$ cat config.mk
export PLATFORM = ihp-sg13g2
export DESIGN_NAME = vga_frame_sched
export DESIGN_NICKNAME = d
export VERILOG_FILES = /design/src/rtl/vga_sched_pkg.sv /design/src/rtl/vga_axis_counter.sv /design/src/rtl/vga_frame_sched.sv
export SDC_FILE = /design/constraint.sdc
export NUM_CORES = 1
export LEC_CHECK = 0
export BUFFER_PORTS_ARGS = -buffer_cell sg13g2_buf_4
export CORE_ASPECT_RATIO = 1.25
export CORE_MARGIN = 20
export CORE_UTILIZATION = 50
export CTS_BUF_LIST = sg13g2_buf_8
export DETAILED_ROUTE_END_ITERATION = 12
export PLACE_DENSITY_LB_ADDON = 0.3
export SLEW_MARGIN = 20
export SYNTH_ARGS = -nofsm -noshare
export SYNTH_HDL_FRONTEND = slang
export SYNTH_HIERARCHICAL = 1
export SYNTH_SLANG_ARGS = --single-unit
$ cat constraint.sdc
create_clock -name VGA_CLK -period 2.68 [get_ports VGA_CLK]
set_input_delay 0.134 -clock VGA_CLK [delete_from_list [all_inputs] [get_ports VGA_CLK]]
set_output_delay 0.134 -clock VGA_CLK [all_outputs]
set_load 0.005 [all_outputs]
$ cat src/rtl/vga_sched_pkg.sv
// vga_sched_pkg: 1024x768@60 timing defaults, phase enum and BCD word type
package vga_sched_pkg;
  localparam int H_ACTIVE = 1024;
  localparam int H_FP = 24;
  localparam int H_SYNC = 136;
  localparam int H_BP = 160;
  localparam int H_TOTAL = H_ACTIVE + H_FP + H_SYNC + H_BP;
  localparam int V_ACTIVE = 768;
  localparam int V_FP = 3;
  localparam int V_SYNC = 6;
  localparam int V_BP = 29;
  localparam int V_TOTAL = V_ACTIVE + V_FP + V_SYNC + V_BP;
  localparam int CW = 11;
  typedef enum logic [1:0] {PH_ACTIVE, PH_FP, PH_SYNC, PH_BP} phase_e;
  typedef logic [23:0] bcd_t;
endpackage

$ cat src/rtl/vga_axis_counter.sv
// vga_axis_counter: one scan axis, counter plus ACTIVE/FP/SYNC/BP phase FSM
module vga_axis_counter
  import vga_sched_pkg::*;
#(
  parameter int ACTIVE = H_ACTIVE,
  parameter int FP = H_FP,
  parameter int SYNC = H_SYNC,
  parameter int BP = H_BP
) (
  input  logic          clk,
  input  logic          rst,
  input  logic          clr_i,
  input  logic          adv_i,
  output logic [CW-1:0] cnt_o,
  output phase_e        phase_o,
  output logic          wrap_o
);
  localparam logic [CW-1:0] LAST = CW'(ACTIVE + FP + SYNC + BP - 1);
  localparam logic [CW-1:0] B_FP = CW'(ACTIVE);
  localparam logic [CW-1:0] B_SYNC = CW'(ACTIVE + FP);
  localparam logic [CW-1:0] B_BP = CW'(ACTIVE + FP + SYNC);
  logic [CW-1:0] cnt_q, cnt_d;
  phase_e ph_q, ph_d;
  assign wrap_o = adv_i && cnt_q == LAST;
  assign cnt_o = cnt_q;
  assign phase_o = ph_q;
  // next count and the phase that count falls into
  always_comb begin
    cnt_d = cnt_q;
    ph_d = ph_q;
    if (clr_i) begin
      cnt_d = '0;
      ph_d = PH_ACTIVE;
    end else if (adv_i) begin
      cnt_d = (cnt_q == LAST) ? '0 : cnt_q + 1'b1;
      ph_d = cnt_d == B_FP ? PH_FP : cnt_d == B_SYNC ? PH_SYNC :
             cnt_d == B_BP ? PH_BP : cnt_d == '0 ? PH_ACTIVE : ph_q;
    end
  end
  // counter and phase state
  always_ff @(posedge clk) begin
    if (rst) begin
      cnt_q <= '0;
      ph_q <= PH_ACTIVE;
    end else begin
      cnt_q <= cnt_d;
      ph_q <= ph_d;
    end
  end
endmodule

$ cat src/rtl/vga_frame_sched.sv
// vga_frame_sched: VGA timing, sync/enable outputs and tear-free BCD commit; VGA_SCHED_FRAME_CNT_EN adds FRAME_CNT
module vga_frame_sched
  import vga_sched_pkg::*;
#(
  parameter int HACT = H_ACTIVE,
  parameter int HFP = H_FP,
  parameter int HSYNC = H_SYNC,
  parameter int HBP = H_BP,
  parameter int VACT = V_ACTIVE,
  parameter int VFP = V_FP,
  parameter int VSYNC = V_SYNC,
  parameter int VBP = V_BP
) (
  input  logic        VGA_CLK,
  input  logic        RST_N,
  input  logic        EN,
  input  bcd_t        NUM_IN,
  input  logic        NUM_VLD,
  output logic        NUM_RDY,
  output logic        VGA_HS,
  output logic        VGA_VS,
  output logic        VGA_IF_RGBEN,
  output logic        FRAME_START,
  output bcd_t        NUMBER_BCD,
  output logic [15:0] FRAME_CNT
);
  logic [CW-1:0] hcnt, vcnt;
  phase_e hph, vph;
  logic hwrap, vwrap;
  logic hs_q, vs_q, rgb_q, fs_q, org_q, rdy_q;
  bcd_t shd_q, bcd_q;
  logic commit, xfer;
  vga_axis_counter #(.ACTIVE(HACT), .FP(HFP), .SYNC(HSYNC), .BP(HBP)) u_h (
    .clk(VGA_CLK), .rst(RST_N), .clr_i(!EN), .adv_i(EN),
    .cnt_o(hcnt), .phase_o(hph), .wrap_o(hwrap)
  );
  vga_axis_counter #(.ACTIVE(VACT), .FP(VFP), .SYNC(VSYNC), .BP(VBP)) u_v (
    .clk(VGA_CLK), .rst(RST_N), .clr_i(!EN), .adv_i(hwrap),
    .cnt_o(vcnt), .phase_o(vph), .wrap_o(vwrap)
  );
  assign commit = EN && !rdy_q && hcnt == '0 && vcnt == CW'(VACT);
  assign xfer = NUM_VLD && rdy_q;
  // registered video outputs; org_q marks that the counters sit at 0,0
  always_ff @(posedge VGA_CLK) begin
    if (RST_N) begin
      hs_q <= 1'b1;
      vs_q <= 1'b1;
      rgb_q <= 1'b0;
      fs_q <= 1'b0;
      org_q <= 1'b1;
    end else begin
      hs_q <= !(EN && hph == PH_SYNC);
      vs_q <= !(EN && vph == PH_SYNC);
      rgb_q <= EN && hph == PH_ACTIVE && vph == PH_ACTIVE;
      fs_q <= EN && org_q;
      org_q <= !EN || vwrap;
    end
  end
  // single-entry shadow, committed at the first blanking line
  always_ff @(posedge VGA_CLK) begin
    if (RST_N) begin
      rdy_q <= 1'b1;
      shd_q <= '0;
      bcd_q <= '0;
    end else begin
      if (xfer) shd_q <= NUM_IN;
      if (commit) bcd_q <= shd_q;
      rdy_q <= commit ? 1'b1 : xfer ? 1'b0 : rdy_q;
    end
  end
`ifdef VGA_SCHED_FRAME_CNT_EN
  logic [15:0] fc_q;
  // frame counter steps once per FRAME_START pulse
  always_ff @(posedge VGA_CLK) begin
    if (RST_N) fc_q <= '0;
    else fc_q <= fc_q + 16'(fs_q);
  end
  assign FRAME_CNT = fc_q;
`else
  assign FRAME_CNT = '0;
`endif
  assign NUM_RDY = rdy_q;
  assign VGA_HS = hs_q;
  assign VGA_VS = vs_q;
  assign VGA_IF_RGBEN = rgb_q;
  assign FRAME_START = fs_q;
  assign NUMBER_BCD = bcd_q;
endmodule

Yosys cells after proc, flatten, opt, wreduce, memory -nomap -nowiden
Index checks and enable logic that the tools add are counted.
- flip-flop bits (word level): 80
- input bits: 28
- output and inout bits: 45
- word-level logic and storage cells: 65
- $add $sub $neg: 2
- eq/ne operators: 11
- mux-type cells: 10
- bitwise gates (word level): 1
- reductions and logical operators: 28
- operator list (cell ; count):
    11-bit by 10-bit == test with 1-bit output, second input constant ; 5
    11-bit == test, second input constant ; 4
    11-bit logical NOT ; 3
    11-bit by 1-bit adder with 11-bit output, second input constant ; 2
    11-bit 2-to-1 mux ; 2
    2-bit 2-to-1 mux ; 7
    1-bit logical AND ; 11
    4-bit nonzero test ; 2
    2-bit == test, second input constant ; 2
    1-bit logical NOT ; 4
    2-bit logical NOT ; 2
    2-bit OR reduction ; 2
    3-bit nonzero test ; 1
    3-bit OR reduction ; 1
    2-bit AND reduction ; 1
    1-bit logical OR ; 1
    1-bit 2-to-1 mux ; 1
    1-bit inverter ; 1

Logic depth before layout (Yosys ltp)
Gate-level depths: netlist (run 1).
- depth after elaboration: 7
- gate-level depth with buffers: 10
- gate-level depth less buffers: 8

By module
Netlist (run 1), hierarchy kept.
- by module, submodules not included (module ; instances ; cells an instance ; area each (µm²) ; sequential area each (µm²)):
    vga_frame_sched ; 1 ; 255 ; 4614.0 ; 2645.4
    vga_axis_counter at u_v ; 1 ; 106 ; 1549.4 ; 636.9
    vga_axis_counter at u_h ; 1 ; 97 ; 1437.0 ; 636.9

Least setup slack after synthesis (run 1)
Ideal clock, no wire load.
- kind: register to register
- start: register u_h.cnt_q[3], in the netlist u_h/cnt_o[3]
- end: register u_v.ph_q[0], in the netlist u_v/phase_o[0]
- library setup time: 126 ps
- arrival time: 1433 ps
- data required time: 2554 ps
- setup slack: 1121 ps
- stages on the path, launching flop included: 10
- buffers on the path: 1
- period minus slack after synthesis: 1559 ps
- cell sequence: dfrbpq_1 -> nand3_1 -> or4_1 -> nor3_1 -> buf_1 -> nor2b_1 -> nand4_1 -> a221oi_1 -> nand3b_1 -> a21oi_1
- longest elaborated chain between the ends: 3
- RTL lines (what ; RTL line ; source):
    start: declaration ; vga_axis_counter.sv:22 ; logic [CW-1:0] cnt_q, cnt_d;
    start signal: assignment ; vga_axis_counter.sv:46 ; cnt_q <= cnt_d;
    11-bit == test ; vga_axis_counter.sv:24 ; assign wrap_o = adv_i && cnt_q == LAST;
    1-bit logical AND ; vga_axis_counter.sv:24 ;
    via hwrap ; vga_frame_sched.sv:29 ; logic hwrap, vwrap;
    2-bit AND reduction (no source line) ; - ;
    end signal: assignment ; vga_axis_counter.sv:47 ; ph_q <= ph_d;
    end: declaration ; vga_axis_counter.sv:23 ; phase_e ph_q, ph_d;
The timed path passes the listed nets, and every way through them passes these cells.
A chain may end at the register's enable or synchronous reset.

Final worst setup path (run 1)
- start: register u_h.cnt_q[3], in the netlist u_h/cnt_o[3]
- end: register u_v.ph_q[1], in the netlist u_v/phase_o[1]
Same word-level chain as after synthesis.

==> summary.md, run 1 <==
| Metric | Value |
|---|---|
| Status | finished with violations |
| Violated checks | max-fanout violations |
| Worst-margin pin slew | a little under 0.4 ns |
| Number of global-route vias before repair | roughly 3500 |
| Final Worst Setup Slack | between 0.8 and 0.9 ns |
| Final hold vios | 0 |
| Crit path largest cell delay | about 0.35 ns |
| I/O pin count | 73 |
| Dpl hpwl | roughly 10000 um |
| Crit-path slowest cell | nor3_1 |
| Clock-pin slew on the worst setup and hold paths | 0.03 ns |
| Port-buffer cells | 56 |
| DRT Pass-1 Iters | 6 |
| Clock power frac | between 30% and 40% |
| Diode count | 0 |
| Post-cts sizing count | 0 |
| Clk_skew | roughly 0.0049 ns |
| Tot GR Track Use | approximately 6.8% |
| Via density | 5.38 |
| CP cell instances | nand3_1 -> or4_1 -> nor3_1 -> nor2b_1 -> nand4_1 -> a221oi_1 -> nand3b_1 -> o21ai_1 |
| CTS tree | built |
| Fraction of layout cells with a size suffix above 1 | a little over an eighth |
| P_int | ~2100 uW |
| Net Sw Frac | 14.3% |
| Post-CTS Repair Setup Buffers | 0 |
| Number of max-fanout violations in the final report | 1 |
| Register area share after synthesis | between 50% and 60% |
| # setup viols final | 0 |
| N_taps | 0 |
| Die Span Y | 178 um |
| Initial core utilization | between 50% and 60% |
| Max Slew Vio Count | 0 |
| Residual overflow from global routing | 0 |
| DRT Metal2 WL | about 7000 um |
| Mapped Area | about 0.0076 sq mm |
| Relative slew slack | between 80% and 90% |
| Power Total | ~2500 uW |
| Crit path kind | flip-flop to flip-flop |
| Area grow syn2layout | 23.1% |
| Largest net degree at the start of global routing | 17 |
| Worst EP arrival | ~2 ns |
| Metal3 WL | about 5500 um |
| Num CTS Buffers | 17 |
| CP endpoint kind | flip-flop |
| Routed WL | roughly 13000 um |
| Die W | between 150 and 200 um |
| Max_cap viols | 0 |
| Initial antenna violation count | 0 |
| Hold Slack | 0.0805 ns |
| Residual DRC count | 0 |
| Core Area | ~0.015 sq mm |
| # rows | 35 |
| Number of synthesized register bits | 80 |
| Max Freq | ~530 MHz |
| Clk Latency, worst-skew pair | between 0.2 and 0.25 ns |
| CP max FO | 7 |
| Final nets | around 640 |
| Die ar. | between 0.02 and 0.03 sq mm |
| Pwr Density | 267 mW/mm^2 |
| Mean post-synth cell area | 16.6 sq um |
| Element type at the critical path start | flip-flop |
| WL Metal4 | 297 um |
| Hold buffers post-CTS | 0 |
| Worst slack at placement | between 0.8 and 0.9 ns |
| H-tree Lvls | 4 |
| First-pass GRT wire length | about 21000 um |
| Sw power | between 300 and 400 uW |
| Remaining antenna violation count | 0 |
| Clock buffer depth | 2 |
| Post-layout min period | about 1.9 ns |
| Crit share post-route | around 70% |
| Total number of vias | 3300 |
| VDD IR max | 8650 uV |
| Netlist cell types | 34 |
| Iteration-0 DRC Markers | around 170 |
| Post-Synthesis Cells | between 400 and 500 |
| Final setup TNS | 0 ns |
| # clock sinks | 80 |
| Sequential power share | roughly two thirds |
| Synth Warn # | 5 |
| Crit path required time | between 2 and 3 ns |
| Comb pwr share | about 4.2% |
| Hold Path Class | input pin to flip-flop |
| Most frequent cells in the layout | 80 x dfrbpq_1, 80 x tiehi, 63 x nand2_1, 58 x nor2b_1, 56 x buf_4 |
| RSZ-0062 raised after global routing | false |
| Wirelength per Cell | 21.0 um |
| Pleak | around 0.37 uW |
| CTS Root Cell | buf_8 |
| Dominant synthesized flop cell | dfrbpq_1 |
| Routability cong. | around 0.49 |
-- cell families after synthesis --
| group | count (synthesis) | share of synthesized area [%] |
|---|---|---|
| AO/OA/AOI/OAI | 51 | 6.35 |
| XOR/XNOR | 17 | 3.25 |
| buffers and inverters | 48 | 5.04 |
| flip-flops | 80 | 51.6 |
| multiplexers | 25 | 6.09 |
| other | 4 | 0.382 |
| AND/OR/NAND/NOR | 233 | 27.3 |
-- synthesized netlist by cell type, types with 6 or more instances --
library cell  instances  area, sq um
inv_1                10         54.4
nand4_1              15          163
o21ai_1              13          118
or2_1                 7         63.5
nor2b_1              58          526
nor2_1               35          254
buf_1                33          240
mux2_1               20          363
nor3_1                6         54.4
xnor2_1              10          145
nand2_1              63          457
xor2_1                7          102
nand3_1              13          118
dfrbpq_1             80         3920
nand2b_1              6         54.4
a21oi_1              32          290
-- per-layer routing --
layer | global-route usage [%] | share of wire [%] | up-vias
Metal5 | 0 | 0.031 | -
Metal4 | 0.0516 | 2.3 | 2
Metal3 | 10.8 | 43 | 74
Metal2 | 17.3 | 55 | 1421
Metal1 | - | - | 1803
-- per-stage QoR --
step / instances / util [%] / cell area, sq um
2_1_floorplan: 550 / - / 8270
3_3_place_gp: 596 / 61.6 / 8960
3_5_place_dp: 596 / 61.6 / 8960
4_1_cts: 613 / 64.3 / 9360
5_1_grt: 613 / 64.3 / 9360
6_report: 613 / 64.3 / 9360
-- power groups by stage --
stage	logic (uW)	registers [uW]	clock network, uW
2_1_floorplan	65.3	1660	0
3_3_place_gp	100	1660	0
3_5_place_dp	102	1660	0
4_1_cts	102	1650	766
5_1_grt	119	1650	810
6_report	105	1650	750
-- flip-flops by register name, summed over array words and instances, names as in the netlist, 2 cells and up --
signal / count
shd_q: 24
u_v/phase_o: 2
u_h/cnt_o: 11
NUMBER_BCD: 24
u_h/phase_o: 2
u_v/cnt_o: 11
-- worst paths after layout --
check / from / endpoint / cells past startpoint / slack, ns
setup reg to reg: u_h/cnt_o[3] / u_v/phase_o[1] / 8 / 0.80
setup / recovery: u_h/cnt_o[3] / u_v/phase_o[1] / 8 / 0.80
hold / removal: NUM_IN[14] / shd_q[14] / 3 / 0.08
hold reg to reg: org_q / FRAME_START / 1 / 0.27
-- critical path, delay by kind of cell, from the launching register on --
family	cells	cell delay, ns
simple gates	6	1.31
flops	1	0.26
compound gates	2	0.20
-- area by class of cell --
cell class	instances	area [sq um]
repair buffers	84	1020
fillers	734	5190
tie cells	96	697
inverters	10	54.4
clock buffers	17	401
multi-input cells	326	3270
flip-flops and latches	80	3920
No activity file was read; power rests on OpenSTA's default activity.
==> inputs of run 2 (changes only) <==
--- a/config.mk
+++ b/config.mk
@@ -5,6 +5,7 @@
 export SDC_FILE = /design/constraint.sdc
 export NUM_CORES = 1
 export LEC_CHECK = 0
+export ABC_AREA = 1
 export BUFFER_PORTS_ARGS = -buffer_cell sg13g2_buf_4
 export CORE_ASPECT_RATIO = 1.25
 export CORE_MARGIN = 20
==> constraint.sdc (replaced) <==
create_clock -name VGA_CLK -period 1.8 [get_ports VGA_CLK]
set_input_delay 0.09 -clock VGA_CLK [delete_from_list [all_inputs] [get_ports VGA_CLK]]
set_output_delay 0.09 -clock VGA_CLK [all_outputs]
set_load 0.005 [all_outputs]
==> run 2 against run 1 <==
Against the previous run:
- the run still ends with max-fanout violations unresolved
- synthesized cell count rose by 18%
- sequential share of layout area is 1.0 points lower
- first-iteration DRC count fell by 13%
- sequential power rose by 50%
- cell area up 2.6%
- global-route usage grew 0.31 points
- critical path type unchanged
- largest power group unchanged
==> summary.md, run 2 <==
| Metric | Value |
|---|---|
| Routability cong. | 0.527 (+6.4%) |
| Fraction of layout cells with a size suffix above 1 | 15.4% (+2.1 points) |
| Worst r2r path cells | 9 (+1) |
| Pwr Density | 393 mW/mm^2 (+47%) |
| Tot GR Track Use | 7.15% (+0.31 points) |
| Total number of vias | 3710 (+12%) |
| Top area cells in the synthesized netlist | dfrbpq_1 51%, nand3_1 5.9%, nand2_1 5.8% |
| Worst reg2reg setup slack | 0.18 ns (-0.62 ns) |
| CP cell instances | nand3_1 -> nor3_2 -> nand3_1 -> nor2_1 -> buf_1 -> buf_1 -> buf_1 -> o21ai_1 -> a21oi_1 |
| Post-layout min period | 1.62 ns (-0.256 ns) |
| Worst-margin pin slew | 0.247 ns (-0.148 ns) |
| Area grow syn2layout | 24.0% |
| Num CTS Buffers | 17 (unchanged) |
| Top cell type's share of synthesized area | 50.7% (-0.91 points) |
| Dpl hpwl | 11300 um (+8.3%) |
| CTS Root Cell | buf_8 |
| Max_cap viols | 0 (unchanged) |
| Die ar. | 0.0271 sq mm (+1.4%) |
| HP Start | NUM_IN[22] |
| # setup viols final | 0 (unchanged) |
| Mapped Area | 0.00774 sq mm (+1.8%) |
| Remaining antenna violation count | 0 (unchanged) |
| Relative slew slack | 90.1% (+5.9 points) |
| Final hold vios | 0 (unchanged) |
| Die W | 151 um (+0.66%) |
| VDD IR max | 5520 uV (-36%) |
| Core Area | 0.0151 sq mm (+3.8%) |
| Residual overflow from global routing | 0 (unchanged) |
| Iteration-0 DRC Markers | 144 (-13%) |
| Clk Latency, worst-skew pair | 0.22 ns (about the same) |
| # rows | 36 (+2.9%) |
| Hold path depth | 3 (unchanged) |
| Mean post-synth cell area | 14.3 sq um (-14%) |
| Most frequent cells in the layout | 80 x dfrbpq_1, 80 x tiehi, 75 x inv_1, 62 x nand2_1, 56 x buf_4 |
| Final setup TNS | 0 ns (unchanged) |
| Worst EP arrival | 1.72 ns (-0.26 ns) |
| Max Freq | 616 MHz (+16%) |
| Max Slew Vio Count | 0 (unchanged) |
| # clock sinks | 80 (unchanged) |
| Post-cts sizing count | 0 (unchanged) |
| Crit share post-route | 90.2% (+20 points) |
| RSZ-0062 raised after global routing | false |
| R2r startpoint | u_h/cnt_o[2] |
| Power Total | 3770 uW (+51%) |
| Number of synthesized register bits | 80 (unchanged) |
| CP endpoint kind | flip-flop |
| DRT Pass-1 Iters | 4 (-2) |
| Post-Synthesis Cells | 541 (+18%) |
| CP max FO | 7 (unchanged) |
| Initial antenna violation count | 0 (unchanged) |
| Synth Warn # | 5 (unchanged) |
| Port-buffer cells | 56 (unchanged) |
| Hold Path Class | input pin to flip-flop |
| Crit path required time | 1.90 ns (-0.88 ns) |
| Violated checks | max-fanout violations |
| Crit path largest cell delay | 0.22 ns (-0.13 ns) |
| Die Span Y | 179 um (+0.69%) |
| Wirelength per Cell | 19.5 um (-7.2%) |
| Largest net degree at the start of global routing | 17 (unchanged) |
| Final nets | 736 (+14%) |
| Clock-pin slew on the worst setup and hold paths | 0.03 ns (about the same) |
| Hold Crit Endpoint | shd_q[22] |
| Netlist cell types | 27 (-21%) |
| Register area share after synthesis | 50.7% (-0.91 points) |
| I/O pin count | 73 (unchanged) |
| Clk_skew | 0.00357 ns (-0.00128 ns) |
| Most numerous cell in the Yosys netlist | dfrbpq_1 |
| Crit-path slowest cell | dfrbpq_1 |
| N_taps | 0 (unchanged) |
| Initial core utilization | 51.3% (-0.99 points) |
| Routed WL | 13700 um (+6.9%) |
| R2r endpoint | u_v/cnt_o[2] |
| CP Buf/Inv Count | 3 (+3) |
| Status | finished with violations |
| H-tree Lvls | 4 (unchanged) |
| Crit path from | u_h/cnt_o[2] |
| Hold buffers post-CTS | 0 (unchanged) |
| Fin util | 63.6% (-0.74 points) |
| Cell type with the largest total area after synthesis | dfrbpq_1 |
| Diode count | 0 (unchanged) |
| CTS tree | built |
| Via density | 5.25 (-2.4%) |
| Fillers | 795 (+8.3%) |
| Number of max-fanout violations in the final report | 1 (unchanged) |
| Pleak | 0.394 uW (+5.3%) |
| Synth top cells by count | 80 x dfrbpq_1, 75 x inv_1, 62 x nand2_1 |
| Dominant synthesized flop cell | dfrbpq_1 |
| Post-CTS Repair Setup Buffers | 0 (unchanged) |
| Crit path kind | flip-flop to flip-flop |
| First-pass GRT wire length | 21900 um (+5.2%) |
| Crit. path cell count | 9 (+1) |
| Element type at the critical path start | flip-flop |
| CP top delay family | simple AND/OR/NAND/NOR gates |
| Residual DRC count | 0 (unchanged) |
| Number of global-route vias before repair | 3557 (+1.5%) |
| Worst path most repeated cell | buf_1 |
| Clock buffer depth | 2 (unchanged) |
run 2: cell count changes after synthesis, moves of 7 or more:
cell / delta
nand3_1: +37
nand2_2: +14
inv_1: +65
nand2b_1: +21
o21ai_1: +27
a21oi_1: +14
nand4_1: -9
nor2_2: +8
xor2_1: -7
nor2b_1: -31
mux2_1: -20
run 2: through the flow:
| step | hold WS, ns | std cells | area [sq um] | worst slack (ns) |
|---|---|---|---|---|
| final | 0.0709 | 706 | 9600 | 0.176 |
| after global routing | 0.0585 | 706 | 9600 | 0.0513 |
| after CTS | 0.0583 | 706 | 9600 | 0.190 |
| after detailed placement | 0.256 | 689 | 9200 | 0.209 |
| after global placement | 0.250 | 689 | 9200 | 0.285 |
| after floorplan | 0.227 | 633 | 8400 | 0.379 |
run 2: logic make-up after synthesis:
family | synth area share, %
and+or+nand+nor | 28.5
buffers and inverters | 9.40
AOI/OAI and AO/OA | 10.3
DFF | 50.7
xor gates and xnor gates | 0.750
other | 0.375
run 2: layer usage:
metal | wire length [um] | track usage (%) | vias to the layer above
Metal1 | - | - | 2010
Metal2 | 7830 | 20.3 | 1619
Metal3 | 5460 | 9.88 | 81
Metal4 | 456 | 0 | 0
Metal5 | 0 | 0 | -
run 2: how the worst max path moves through the flow:
stage	endpoint	slack (ns)
6_report	u_v/cnt_o[2]	0.18
5_1_grt	u_v/phase_o[1]	0.05
4_1_cts	u_v/cnt_o[2]	0.19
3_5_place_dp	u_v/cnt_o[2]	0.21
3_3_place_gp	u_v/cnt_o[7]	0.28
2_1_floorplan	u_v/phase_o[1]	0.38
run 2: tightest hold or removal path, stage by stage:
cell     delay [ns]
buf_4          0.06
o21ai_1        0.08
a21oi_1        0.03
run 2: layout make-up:
class | instances | area, sq um | area share [%]
Sequential cell | 80 | 3920 | 40.8
Multi-Input combinational cell | 341 | 3060 | 31.9
Timing Repair Buffer | 92 | 1070 | 11.2
Tie cell | 96 | 697 | 7.26
Inverter | 80 | 445 | 4.63
Clock buffer | 17 | 401 | 4.18
run 2: power breakdown:
group	switching, uW	internal [uW]
Sequential	12.4	2460
Combinational	110	66.3
Clock	436	686
==> inputs of run 3 (changes only) <==
==> constraint.sdc (replaced) <==
create_clock -name VGA_CLK -period 1.8 [get_ports VGA_CLK]
set_input_delay 0.36 -clock VGA_CLK [delete_from_list [all_inputs] [get_ports VGA_CLK]]
set_output_delay 0.36 -clock VGA_CLK [all_outputs]
set_load 0.005 [all_outputs]
==> run 3 against run 2 <==
Against the previous run:
- the run still ends with max-fanout violations unresolved
- critical endpoint is now u_v/phase_o[1]
- combinational power barely moved
- sequential cell count did not move
- cell area fell by 0.19%
- critical path depth rose by 2
- global-route usage rose by 0.15 points
- hold slack improved by 0.20 ns
==> summary.md, run 3 (synthesized netlist as in run 2, its figures left out) <==
| Metric | Value |
|---|---|
| Comb pwr share | 4.7% (about the same) |
| Die W | 151 um (unchanged) |
| Sequential cell area | 0.00392 sq mm (unchanged) |
| Wirelength per Cell | 19.9 um (+2.1%) |
| CP max FO | 7 (unchanged) |
| Layout Cells excl Fill | 703 (-0.42%) |
| DRT Pass-1 Iters | 4 (unchanged) |
| # clock sinks | 80 (unchanged) |
| Core Area | 0.0151 sq mm (unchanged) |
| Metal3 WL | 5680 um (+4.0%) |
| R2r startpoint | u_v/cnt_o[4] |
| Clock power frac | 29.9% (about the same) |
| Number of global-route vias before repair | 3595 (+1.1%) |
| Crit share post-route | 88.6% (-1.6 points) |
| Residual overflow from global routing | 0 (unchanged) |
| First-pass GRT wire length | 22100 um (+1.2%) |
| Clock buffer depth | 2 (unchanged) |
| Final setup TNS | 0 ns (unchanged) |
| Final nets | 733 (-0.41%) |
| Final hold vios | 0 (unchanged) |
| N_taps | 0 (unchanged) |
| Worst setup path end | u_v/phase_o[1] |
| Multi-input logic area | 0.00306 sq mm (unchanged) |
| Initial antenna violation count | 0 (unchanged) |
| Fillers | 801 (+0.75%) |
| Hold buffers post-CTS | 0 (unchanged) |
| Die ar. | 0.0271 sq mm (unchanged) |
| # rows | 36 (unchanged) |
| Post-cts sizing count | 0 (unchanged) |
| Via density | 5.18 (-1.4%) |
| Crit path from | u_v/cnt_o[4] |
| R2r endpoint | u_v/phase_o[1] |
| Post-CTS Repair Setup Buffers | 0 (unchanged) |
| Worst reg2reg setup slack | 0.21 ns (+0.03 ns) |
| Net Sw Frac | 15.1% (+0.27 points) |
| Num CTS Buffers | 17 (unchanged) |
| Largest net degree at the start of global routing | 17 (unchanged) |
| RSZ-0062 raised after global routing | false |
| I/O pin count | 73 (unchanged) |
| Most frequent cells in the layout | 80 x dfrbpq_1, 80 x tiehi, 75 x inv_1, 62 x nand2_1, 56 x buf_4 |
| H-tree Lvls | 4 (unchanged) |
| CTS Root Cell | buf_8 |
| Initial core utilization | 51.3% (unchanged) |
| Routed WL | 14000 um (+1.6%) |
| Routability cong. | 0.532 (+1.0%) |
| VDD IR max | 6160 uV (+12%) |
| Sw power | 570 uW (+2.1%) |
| Number of max-fanout violations in the final report | 1 (unchanged) |
| Clk_skew | 0.00761 ns (+0.00404 ns) |
| Max Slew Vio Count | 0 (unchanged) |
| CTS tree | built |
| Hold Path Class | flip-flop to flip-flop |
| Pwr Density | 395 mW/mm^2 (+0.50%) |
| Diode count | 0 (unchanged) |
| Total number of vias | 3644 (-1.8%) |
| CP endpoint kind | flip-flop |
| Pleak | 0.394 uW (+0.15%) |
| Placed insts | 686 (-0.44%) |
| Clk Latency, worst-skew pair | 0.23 ns (about the same) |
| Crit path required time | 1.91 ns (about the same) |
| Fraction of layout cells with a size suffix above 1 | 15.8% (+0.35 points) |
| Die Span Y | 179 um (unchanged) |
| Area grow syn2layout | 23.8% |
| Worst r2r path cells | 11 (+2) |
| Port-buffer cells | 56 (unchanged) |
| Crit path kind | flip-flop to flip-flop |
| Sequential power share | 65.4% (-0.2 points) |
| Iteration-0 DRC Markers | 152 (+5.6%) |
| Worst EP arrival | 1.71 ns (about the same) |
| Worst-margin pin slew | 0.331 ns (+0.0831 ns) |
| P_int | 3210 uW (about the same) |
| Status | finished with violations |
| Element type at the critical path start | flip-flop |
| Dpl hpwl | 11300 um (+0.46%) |
| Max_cap viols | 0 (unchanged) |
| Violated checks | max-fanout violations |
| DRT Metal2 WL | 7850 um (+0.35%) |
| Clock-pin slew on the worst setup and hold paths | 0.03 ns (about the same) |
| Residual DRC count | 0 (unchanged) |
| Remaining antenna violation count | 0 (unchanged) |
| Max Freq | 627 MHz (+1.8%) |
| Tot GR Track Use | 7.30% (+0.15 points) |
| Top sig layer | Metal4 |
| Post-layout min period | 1.59 ns (-0.0289 ns) |
| WL Metal4 | 438 um (-3.9%) |
| Relative slew slack | 86.8% (-3.3 points) |
| # setup viols final | 0 (unchanged) |
[run 3: through the flow]
stage          instance area, sq um  utilization, %  power, uW  worst slack, ns  hold WS, ns
5_1_grt                        9580            63.5       3910           0.0912        0.285
6_report                       9580            63.5       3780            0.205        0.271
2_1_floorplan                  8400               -       2600            0.379        0.245
3_3_place_gp                   9180            60.8       2660            0.311        0.249
3_5_place_dp                   9180            60.8       2670            0.260        0.260
4_1_cts                        9580            63.5       3810            0.249        0.273
[run 3: final cells by class]
class                           instances  area share [%]
Clock buffer                           17            4.19
Inverter                               80            4.64
Multi-Input combinational cell        341            32.0
Sequential cell                        80            40.9
Tie cell                               96            7.27
Timing Repair Buffer                   89            11.0
[run 3: layer usage]
| metal | vias to the layer above | global-route usage [%] |
|---|---|---|
| Metal5 | - | 0 |
| Metal1 | 1998 | - |
| Metal2 | 1561 | 19.9 |
| Metal3 | 85 | 10.7 |
| Metal4 | 0 | 0 |
[run 3: worst max-delay path, cell delays in order (launching register included)]
cell and delay, ns:
dfrbpq_1 0.23, inv_1 0.05, nand2_1 0.06, nor2_1 0.07, nand3_1 0.23, nand3_1 0.16
nand3_1 0.17, a21oi_1 0.13, nand4_1 0.18, nand3_1 0.09, nand2_1 0.07, nor2_2 0.04
[run 3: worst min-delay path by stage]
stage | startpoint | end | slack (ns) | cells after the start
after global placement | org_q | FRAME_START | 0.25 | 1
after floorplan | org_q | FRAME_START | 0.25 | 1
final | org_q | FRAME_START | 0.27 | 1
after CTS | org_q | FRAME_START | 0.27 | 1
after global routing | org_q | FRAME_START | 0.28 | 1
after detailed placement | org_q | FRAME_START | 0.26 | 1
[run 3: power groups by stage]
stage / Sequential, uW / Combinational [uW] / Clock [uW]
floorplan: 2490 / 109 / 0
global placement: 2490 / 167 / 0
detailed placement: 2490 / 173 / 0
CTS: 2470 / 173 / 1160
global route: 2470 / 201 / 1230
finish: 2470 / 178 / 1130
